[src/rtl/cpu_oci_dct_packer.sv]
// Producer side of the OCI compressed-trace path: packs 2-bit trace atoms LSB-first
// into a 15-atom word and offers it downstream on a valid/ready handshake. Trace is lossy.
module cpu_oci_dct_packer #(
    parameter int ATOM_W = 2,
    parameter int ATOMS  = 15,
    parameter int BUF_W  = ATOM_W * ATOMS,
    parameter int CNT_W  = 4
) (
    input  logic              clk,
    input  logic              reset,
    input  logic              atom_valid,
    input  logic [ATOM_W-1:0] atom_data,
    output logic              atom_ready,
    input  logic              flush,
    output logic [BUF_W-1:0]  dct_buffer,
    output logic [CNT_W-1:0]  dct_count,
    output logic              dct_valid,
    input  logic              dct_ready,
    output logic              overflow,
    input  logic              overflow_clr
);

    localparam logic [CNT_W-1:0] CNT_FULL = CNT_W'(ATOMS);

    logic [BUF_W-1:0] acc_q, acc_d;
    logic [CNT_W-1:0] acc_cnt_q, acc_cnt_d;
    logic [BUF_W-1:0] out_buf_q, out_buf_d;
    logic [CNT_W-1:0] out_cnt_q, out_cnt_d;
    logic             out_full_q, out_full_d;
    logic             flush_pend_q, flush_pend_d;
    logic             overflow_q, overflow_d;

    logic             drain, out_free, acc_full, accept, drop, xfer;
    logic [BUF_W-1:0] acc_ins;
    logic [CNT_W-1:0] cnt_ins;

    // NOTE: every signal driven here gets a default first so no path leaves it unassigned (no latches).
    always_comb begin
        drain      = out_full_q & dct_ready;
        out_free   = !out_full_q | drain;
        acc_full   = (acc_cnt_q == CNT_FULL);
        atom_ready = !acc_full | out_free;
        accept     = atom_valid & atom_ready;
        drop       = atom_valid & !atom_ready;

        // Accumulator view including this cycle's atom; a held-full word takes no new atom.
        acc_ins = acc_q;
        cnt_ins = acc_cnt_q;
        if (accept && !acc_full) begin
            acc_ins[ATOM_W*int'(acc_cnt_q) +: ATOM_W] = atom_data;
            cnt_ins = acc_cnt_q + CNT_W'(1);
        end

        xfer = out_free & ((cnt_ins == CNT_FULL) |
                           ((flush | flush_pend_q) & (cnt_ins != '0)));

        acc_d        = acc_q;
        acc_cnt_d    = acc_cnt_q;
        out_buf_d    = out_buf_q;
        out_cnt_d    = out_cnt_q;
        out_full_d   = out_full_q;
        flush_pend_d = flush_pend_q;
        overflow_d   = drop | (overflow_q & !overflow_clr);

        if (xfer) begin
            out_buf_d  = acc_ins;
            out_cnt_d  = cnt_ins;
            out_full_d = 1'b1;
            if (accept && acc_full) begin
                // Old full word leaves; the new atom opens the next word in slot 0.
                acc_d        = BUF_W'(atom_data);
                acc_cnt_d    = CNT_W'(1);
                flush_pend_d = flush;
            end else begin
                acc_d        = '0;
                acc_cnt_d    = '0;
                flush_pend_d = 1'b0;
            end
        end else begin
            if (drain) out_full_d = 1'b0;
            acc_d     = acc_ins;
            acc_cnt_d = cnt_ins;
            if (flush && cnt_ins != '0) flush_pend_d = 1'b1;
        end
    end

    // NOTE: state registers use non-blocking assignments so all flops update together at the edge.
    always_ff @(posedge clk or posedge reset) begin
        if (reset) begin
            acc_q        <= '0;
            acc_cnt_q    <= '0;
            out_buf_q    <= '0;
            out_cnt_q    <= '0;
            out_full_q   <= 1'b0;
            flush_pend_q <= 1'b0;
            overflow_q   <= 1'b0;
        end else begin
            acc_q        <= acc_d;
            acc_cnt_q    <= acc_cnt_d;
            out_buf_q    <= out_buf_d;
            out_cnt_q    <= out_cnt_d;
            out_full_q   <= out_full_d;
            flush_pend_q <= flush_pend_d;
            overflow_q   <= overflow_d;
        end
    end

    assign dct_buffer = out_buf_q;
    assign dct_count  = out_cnt_q;
    assign dct_valid  = out_full_q;
    assign overflow   = overflow_q;

endmodule

[config.mk]
export PLATFORM = asap7
export DESIGN_NAME = cpu_oci_dct_packer
export DESIGN_NICKNAME = d
export VERILOG_FILES = /design/src/rtl/cpu_oci_dct_packer.sv
export SDC_FILE = /design/constraint.sdc
export NUM_CORES = 1
export LEC_CHECK = 0
export BUFFER_PORTS_ARGS = -buffer_cell BUFx2_ASAP7_75t_R
export CAP_MARGIN = 30
export CORE_MARGIN = 1
export CORE_UTILIZATION = 30
export CORNER = BC
export DETAILED_ROUTE_END_ITERATION = 12
export HOLD_SLACK_MARGIN = 15.0
export PLACE_DENSITY_LB_ADDON = 0.12
export SLEW_MARGIN = 20
export SYNTH_ARGS = -nofsm -noshare
export SYNTH_HDL_FRONTEND = slang
export SYNTH_SLANG_ARGS = --single-unit
[constraint.sdc]
# times in ps, capacitances in fF
create_clock -name clk -period 480 [get_ports clk]
set_input_delay 72 -clock clk [delete_from_list [all_inputs] [get_ports clk]]
set_output_delay 72 -clock clk [all_outputs]
set_load 1 [all_outputs]
-- After elaboration in Yosys (flattened, before gate mapping)
Cells that the tools add are included.
Widths: inputs -> output; s select.
- logic and storage cells: 46
- register bits after elaboration: 71
- bits of input ports: 8
- output and inout bits: 37
- eq/ne operators: 2
- bitwise logic cells: 11
- $add $sub $neg: 2
- shifts and indexed selects: 2
- multiplexer cells: 12
- reductions and logical operators: 10
- operators with widths (kind ; number):
    $mux 30 ; 2
    $neg 5->33 ; 1
    $shift 2x33->30 const A ; 1
    $shiftx 2x33->30 ; 1
    $bwmux 30 ; 1
    $eq 4x4->1 const B ; 2
    $mux 4 ; 2
    $and 1x1->1 ; 6
    $mux 1 ; 6
    $or 1x1->1 ; 5
    $add 4x1->4 const B ; 1
    $logic_not 1->1 ; 4
    $reduce_bool 2->1 ; 2
    $reduce_bool 4->1 ; 1
    $logic_and 1x1->1 ; 3
    $mux 2 ; 1

-- Logic depth before layout (Yosys ltp)
Gate-level depths: netlist of run 1.
- depth after elaboration: 11
- gate-level depth with buffers: 7
- mapped depth without buffers: 4

-- Least setup slack after synthesis of run 1
Ideal clock, no wire load.
- path kind: input port to flip-flop
- from: input atom_valid
- to: register acc_q[10]
- setup time: 14.7 ps
- cell stages on the path: 6
- buffers on the path: 2
- data required time: 465.3 ps
- arrival time: 202.7 ps
- path slack: 262.6 ps
- cells stage by stage: INVx1 -> AOI211x1 -> NOR2x2 -> BUFx6f -> BUFx3 -> OA21x2
- cells in the longest elaborated chain, start to end: 8
- elaborated cells between the ends (all ways): 10
- ends and longest elaborated chain (item ; line ; source):
    start: declaration ; 11 ; input logic atom_valid,
    $and 1x1->1 (*) ; 43 ; accept = atom_valid & atom_ready;
    $logic_and 1x1->1 (*) ; 49 ; if (accept && !acc_full) begin
    $mux 4 ; 49 ;
    $reduce_bool 4->1 ; 55 ; ((flush | flush_pend_q) & (cnt_ins != '0)));
    $and 1x1->1 ; 55 ;
    $or 1x1->1 ; 54 ; xfer = out_free & ((cnt_ins == CNT_FULL) |
    $and 1x1->1 ; 54 ;
    $mux 30 (*) ; 65 ; if (xfer) begin
    net acc_d[10] ; 25 ; logic [BUF_W-1:0] acc_q, acc_d;
    end signal: assignment ; 90 ; acc_q <= '0;
    end signal: assignment ; 98 ; acc_q <= acc_d;
    end: declaration ; 25 ;
The timed path passes the listed nets; every way through them passes the cells marked *.
A chain may end at the register's enable or synchronous reset.

-- Worst setup path after layout of run 1
- from: register acc_cnt_q[0]
- to: output atom_ready
- cells in the longest elaborated chain, start to end: 3
- ends and longest elaborated chain (item ; line ; source):
    start: declaration ; 26 ; logic [CNT_W-1:0] acc_cnt_q, acc_cnt_d;
    start signal: assignment ; 99 ; acc_cnt_q <= acc_cnt_d;
    $eq 4x4->1 ; 41 ; acc_full = (acc_cnt_q == CNT_FULL);
    $logic_not 1->1 ; 42 ; atom_ready = !acc_full | out_free;
    $or 1x1->1 ; 42 ;
    end: declaration ; 13 ; output logic atom_ready,
No other way between the ends.

==> results of run 1 <==
stage by stage:
stage               setup WS [ps]  instances  instance area (sq um)
floorplan                     263        440                   56.9
global placement              150        557                   60.9
detailed placement            145        559                   61.5
CTS                           174        575                   63.1
global route                  162        575                   63.1
finish                        173        575                   63.1
per-layer routing:
layer	track usage	up-vias	routed length (microns)
M1	-	1388	-
M2	0.143	2113	510
M3	0.110	127	535
M4	0.0227	37	66
M5	0.0200	2	36
M6	0	0	0
M7	0	-	0
where the power goes:
part / internal, uW / switching [uW]
sequential: 294 / 52.6
combinational: 234 / 221
clock: 76.4 / 74.0
total: 604 / 348
cells in the final DEF, fill, tap and decap left out, types with 3 or more instances in the layout:
cell type / netlist / routed
AO22x1_ASAP7_75t_R: 3 / 3
AOI21x1_ASAP7_75t_R: 4 / 4
OAI21x1_ASAP7_75t_R: 5 / 5
AND4x1_ASAP7_75t_R: 4 / 4
NOR2x1_ASAP7_75t_R: 19 / 19
OR4x1_ASAP7_75t_R: 6 / 6
BUFx2_ASAP7_75t_R: 18 / 49
OA31x2_ASAP7_75t_R: 11 / 11
AND2x2_ASAP7_75t_R: 32 / 32
AO21x1_ASAP7_75t_R: 20 / 20
OA21x2_ASAP7_75t_R: 33 / 33
AND5x1_ASAP7_75t_R: 18 / 18
TIEHIx1_ASAP7_75t_R: 1 / 71
OR5x1_ASAP7_75t_R: 6 / 6
NAND2x1_ASAP7_75t_R: 4 / 4
DFFASRHQNx1_ASAP7_75t_R: 71 / 71
BUFx4_ASAP7_75t_R: 0 / 9
OR3x1_ASAP7_75t_R: 35 / 35
INVx1_ASAP7_75t_R: 60 / 59
cell families after synthesis:
logic type             Yosys count  synth area share
AND/OR/NAND/NOR                129             0.226
AO/OA/AOI/OAI                   81             0.180
other                            1          0.000812
flip-flops                      71             0.499
buffers and inverters           88            0.0936
synth_stat cells:
master / count
AOI211x1_ASAP7_75t_R: 1
OR5x1_ASAP7_75t_R: 6
BUFx4f_ASAP7_75t_R: 2
OR2x2_ASAP7_75t_R: 2
NAND2x1_ASAP7_75t_R: 4
TIEHIx1_ASAP7_75t_R: 1
NOR2x1_ASAP7_75t_R: 19
AOI221x1_ASAP7_75t_R: 1
OR3x1_ASAP7_75t_R: 35
AOI21x1_ASAP7_75t_R: 4
NOR2x2_ASAP7_75t_R: 1
OA21x2_ASAP7_75t_R: 33
INVx1_ASAP7_75t_R: 60
BUFx6f_ASAP7_75t_R: 3
AND2x2_ASAP7_75t_R: 32
DFFASRHQNx1_ASAP7_75t_R: 71
OAI21x1_ASAP7_75t_R: 5
AND5x1_ASAP7_75t_R: 18
OR4x1_ASAP7_75t_R: 6
BUFx3_ASAP7_75t_R: 5
OA211x2_ASAP7_75t_R: 2
AND4x1_ASAP7_75t_R: 4
AND3x1_ASAP7_75t_R: 2
AO21x1_ASAP7_75t_R: 20
AO22x1_ASAP7_75t_R: 3
OA31x2_ASAP7_75t_R: 11
BUFx2_ASAP7_75t_R: 18
AO32x1_ASAP7_75t_R: 1
area by class of cell:
class                      instances  area (sq um)
sequential                        71          26.9
tie                               71          3.11
tap                               98          2.86
timing repair buffer              49          4.11
multi-input combinational        210          21.9
clock buffer                      16          1.63
fill                             889           113
inverter                          60          2.64
flip-flops by register name (all words and copies together), names as in the netlist:
register / flops
flush_pend_q: 1
dct_count: 4
overflow: 1
acc_q: 30
acc_cnt_q: 4
dct_valid: 1
dct_buffer: 30
critical path: stages (launching register included):
cell                     delay, ps
DFFASRHQNx1_ASAP7_75t_R         80
NOR2x1_ASAP7_75t_R              44
INVx1_ASAP7_75t_R               14
OR4x1_ASAP7_75t_R               29
BUFx2_ASAP7_75t_R               16
path summary, 6_finish.rpt:
kind | endpoint | slack [ps] | cells past startpoint
setup / recovery | atom_ready | 173 | 4
hold / removal | overflow | 30 | 2
setup reg to reg | dct_buffer[11] | 191 | 5
hold reg to reg | overflow | 40 | 1
max in group asynchronous | acc_q[22] | 379 | 3
min in group asynchronous | dct_buffer[25] | 37 | 2
==> results.md, run 1 <==
- Start point of the critical path: acc_cnt_q[0]
- Post-Synthesis Cells: 370
- Synth-to-Final Area Change: 17.2%
- Crit path required time: between 400 and 500 ps
- Share of cells above drive strength 1: 0.308
- Sequential cell area fraction in the yosys report: 0.499
- Total number of vias: 3,667
- Syn_area_per_cell: between 0.1 and 0.15 sq um
- Final hold violation count: 0
- Post-route ant nets: 0
- CTS HTree Levels: 3
- Core utilization of the finished layout: 0.358
- Cell Rows: 49
- Number of clock buffers inserted by TritonCTS: 9
- Unrepaired setup endpoints after global routing: false
- Die extent in y: about 15 microns
- Clock tree from TritonCTS: built
- Critical path class: flop to output pin
- First-pass GRT wire length: about 1800 microns
- Run status: finished clean
- Root cell of the clock tree: BUFx4_ASAP7_75t_R
- Element type at the critical path start: flop
- Startpoint of the worst register-to-register path: acc_cnt_q[0]
- Total iterations of the first detailed-routing run: 4
- Setup Viol. Count Final: 0
- Arrival time at the worst endpoint: approximately 240 ps
- Hold Crit Start: overflow_clr
- Post-CTS setup buffers: 0
- Number of nets at the end of the flow: between 400 and 500
- Initial detailed-routing violation count: 96
- Detailed-route wire length: about 1100 microns
- Peak VDD IR: 2.11 mV
- Initial core utilization: 0.305
- Core outline area: between 150 and 200 sq um
- Clock slew seen by the registers of the worst setup and hold paths: between 15 and 20 ps
- CTS resizes: 0
- Fin crit share: 0.640
- Total die area: ~240 sq um
- Overall die width: 15.4 microns
- Routability-driven placement congestion ratio: around 0.53
- Top-level port count: 45
- Vias in the first global route: 3,423
- Largest net degree at the start of global routing: 36
- Clock tree buffer depth: 2
- Worst slew pin tran: 115 ps
- Final total power: 952 uW
- Max-cap violations: 0
- Port Buf Inserts: 44
- Worst Hold Slack: between 30 and 40 ps
- Number of sinks handled by clock tree synthesis: just over 70
- Final Critical Period: 307 ps
- Leading area contributor after synthesis: DFFASRHQNx1_ASAP7_75t_R
- Yosys warns: 1
- Biggest fanout along the worst timing path: 18
- CTS Hold Bufs: 0
- Top achievable clock speed: 3.26 GHz
- Worst setup skew after layout: between 3 and 4 ps
- Final sum of negative setup slack: 0 ps
- Avg WL per Cell: ~2.0 microns
- Count of different cell masters after synthesis: 28
- Worst slew slack as a fraction of its limit: 0.641
- Area of the mapped netlist: ~54 sq um
- Worst Setup End Kind: output pin
- Global routing usage summed across all routing layers: 0.0600
- Half-perimeter wire length of the detailed placement result: between 700 and 800 microns
- DRC Markers: 0
- Total gr overflow: 0
- Via-to-Cell Ratio: 6.38
- Leakage: between 0.02 and 0.03 uW
- Fraction of synthesized cell area taken by the top area cell type: 0.499
- Cells taking the most area after synthesis: DFFASRHQNx1_ASAP7_75t_R (50%), OA21x2_ASAP7_75t_R (6.2%), OR3x1_ASAP7_75t_R (5.7%)
- Pwr Density: roughly 15,000 nW/um^2
- Insertion delay of the later-clocked pin in the worst-skew pair: 47 ps
- Worst hold path class: primary input to flop
- Slew Limit Fails: 0
- FF+latch count, synth: 71
- Total inserted antenna cells: 0
Power figures use the tool's default switching activity.
==> run 2, diff against run 1 <==
ABC_AREA = 1   (was not set)
clock period = 290 ps   (was 480 ps; I/O delays follow)
==> run 2 against run 1 <==
Against the previous run:
- sequential power is 4% lower
- die area is 13% higher
- worst hold slack worse by 12 ps
- register-to-register slack worse by 150 ps
- largest cell class is now multi-input combinational cells
- worst setup slack worse by 130 ps
- sequential share of layout area is 5.2 points lower
- global-route usage is 0.38 points lower
- via count is 2.3% higher
- core utilization is 0.78 points lower
- area after synthesis is 16% higher
- first-iteration DRC count is 32% lower
- cell count is 16% higher
==> results.md, run 2 <==
- Run status: finished clean
- Core utilization of the finished layout: 0.350
- Number of fillers in the final layout: 1,044
- Syn_area_per_cell: roughly 0.14 sq um
- Initial core utilization: 0.303
- Count of different cell masters after synthesis: 29
- Cells taking the most area after synthesis: DFFASRHQNx1_ASAP7_75t_R (43%), NAND2x1_ASAP7_75t_R (16%), AND2x4_ASAP7_75t_R (6.8%)
- Unrepaired setup endpoints after global routing: false
- Initial detailed-routing violation count: 65
- Pwr Density: ~18,000 nW/um^2
- Total die area: 269 sq um
- Worst slew pin tran: just over 100 ps
- Worst setup skew after layout: approximately 2.8 ps
- Number of nets at the end of the flow: around 570
- Total inserted antenna cells: 0
- Final total power: ~1300 uW
- Clock tree from TritonCTS: built
- Total iterations of the first detailed-routing run: 3
- FF+latch count, synth: 71
- M3 Use GR: 0.101
- Clock tree buffer depth: 2
- Half-perimeter wire length of the detailed placement result: 815 microns
- Via-to-Cell Ratio: around 5.6
- Setup Viol. Count Final: 0
- Yosys warns: 1
- CTS resizes: 0
- Largest net degree at the start of global routing: slightly above 70
- Root cell of the clock tree: BUFx4_ASAP7_75t_R
- Post-route ant nets: 0
- Total number of vias: between 3,000 and 4,000
- First-pass GRT wire length: ~1900 microns
- CTS HTree Levels: 3
- Prevailing post-synth register cell: DFFASRHQNx1_ASAP7_75t_R
- Global routing usage summed across all routing layers: 0.0562
- Max-cap violations: 0
- Avg WL per Cell: about 1.7 microns
- Top cell types by occurrence after synthesis: NAND2x1_ASAP7_75t_R (111), DFFASRHQNx1_ASAP7_75t_R (71), INVx1_ASAP7_75t_R (70)
- Top-level port count: between 40 and 50
- Post-Synthesis Cells: between 400 and 500
- Total gr overflow: 0
- Wire length on M2: 543 microns
- Clock slew seen by the registers of the worst setup and hold paths: roughly 17 ps
- Routability-driven placement congestion ratio: ~0.54
- Fin crit share: 0.863
- Die extent in y: 16.4 microns
- Cell Rows: 53
- Critical path class: flop to flop
- Sum of M4 wire segment lengths after detailed routing: ~55 microns
- Element type at the critical path start: flop
- Overall die width: 16.4 microns
- Number of clock buffers inserted by TritonCTS: 9
- Final sum of negative setup slack: 0 ps
- Worst slew slack as a fraction of its limit: 0.683
- Fraction of synthesized cell area taken by the top area cell type: 0.432
- M4 track demand over resource in global routing: 0.0176
- GR Util M2: 0.138
- Leakage: about 0.037 uW
- Slew Limit Fails: 0
- Seq. cell area: roughly 27 sq um
- Biggest fanout along the worst timing path: 31
- Number of sinks handled by clock tree synthesis: between 70 and 80
- Peak VDD IR: just over 6 mV
- Insertion delay of the later-clocked pin in the worst-skew pair: 47 ps
- Core outline area: 206 sq um
- Vias in the first global route: between 3,000 and 4,000
- Final hold violation count: 0
- Crit path required time: between 300 and 400 ps
- Proportion of synthesized flip-flops having asynchronous set or reset: 1.00
- Leading cell type by number of instances after synthesis: NAND2x1_ASAP7_75t_R
- Multi-input combinational cell area: approximately 29 sq um
- Worst Setup End Kind: flop
- Port Buf Inserts: 44
- Arrival time at the worst endpoint: 284 ps
- Total length of routed M3 wires: roughly 530 microns
- Share of cells above drive strength 1: 0.250
- Final Critical Period: roughly 250 ps
- Top library cells by usage in the layout, fill and taps aside: NAND2x1_ASAP7_75t_R (111), DFFASRHQNx1_ASAP7_75t_R (71), TIEHIx1_ASAP7_75t_R (71)
- Detailed-route wire length: roughly 1200 microns
- Worst hold path class: primary input to asynchronous set/reset pin
- DRC Markers: 0
- Most common library cell in the layout ignoring fill and taps: NAND2x1_ASAP7_75t_R
- Leading area contributor after synthesis: DFFASRHQNx1_ASAP7_75t_R
- Startpoint of the worst register-to-register path: acc_cnt_q[0]
- Top achievable clock speed: around 4 GHz
- Synth-to-Final Area Change: 15.5%
- Start point of the critical path: acc_cnt_q[0]
- Post-CTS setup buffers: 0
- Busiest metal layer after global routing: M2
- Sequential cell area fraction in the yosys report: 0.432
- Area of the mapped netlist: a little over 60 sq um
==> run 2: cell types whose count changed after synthesis, sizes merged, moves of 11 or more <==
cell	before	now
AND5	18	1
OA21	33	1
OAI21	5	29
NAND2	4	132
INV	60	73
OR3	35	0
OA31	11	0
==> run 2: where the power goes <==
part	internal, uW	switching [uW]	total (uW)
Clock	137	125	262
Sequential	306	27.0	333
Combinational	210	475	684
==> run 2: kinds of logic after synthesis <==
group	count (synthesis)	synth area share
other cells	1	0.000702
simple gates	219	0.366
buf+inv	92	0.0960
flops	71	0.432
compound gates	55	0.0976
xor+xnor	3	0.00773
==> run 2: path summary, 6_finish.rpt <==
check | end | slack [ps] | depth (start not counted)
min in group clk | flush_pend_q | 22 | 4
max in group asynchronous | dct_buffer[5] | 243 | 3
setup / recovery | dct_buffer[14] | 40 | 9
setup reg to reg | dct_buffer[14] | 40 | 9
hold reg to reg | overflow | 42 | 1
hold / removal | dct_buffer[17] | 19 | 3
==> run 2: repair_timing <==
item | 4_1_cts | 5_1_grt
endpoints found under the setup margin | 0 | 0
hold buffers | 2 | 0
hold endpoints to repair | 1 | 0
==> run 2: final cells by class <==
class	instances	share of cell area
Tie cell	71	0.0432
Inverter	73	0.0460
Tap cell	106	0.0430
Timing Repair Buffer	57	0.0632
Clock buffer	14	0.0229
Sequential cell	71	0.374
Multi-Input combinational cell	277	0.408
==> run 2: worst max-delay path, cell delays in order (launching register included) <==
cell	delay [ps]
DFFASRHQNx1_ASAP7_75t_R	58
NOR2x2_ASAP7_75t_R	27
AOI21x1_ASAP7_75t_R	20
INVx1_ASAP7_75t_R	15
NAND3x1_ASAP7_75t_R	18
INVx1_ASAP7_75t_R	10
OAI21x1_ASAP7_75t_R	15
BUFx6f_ASAP7_75t_R	24
NAND2x1_ASAP7_75t_R	17
NAND2x2_ASAP7_75t_R	12
==> run 2: per-layer routing <==
layer,vias to the layer above,share of wire
M1,1480,-
M2,2135,0.46
M3,106,0.46
M4,32,0.047
M5,0,0.031
M6,0,0
M7,-,0
==> run 2: metrics by stage <==
step / instances / setup WS (ps) / instance area (sq um) / hold WS (ps)
6_report: 669 / 39.7 / 72.0 / 18.7
5_1_grt: 669 / 26.3 / 72.0 / 19.3
4_1_cts: 669 / 43.5 / 72.0 / 18.5
3_5_place_dp: 653 / 47.4 / 70.2 / 41.5
3_3_place_gp: 653 / 47.4 / 70.2 / 42.7
2_1_floorplan: 511 / 72.1 / 65.3 / 37.8
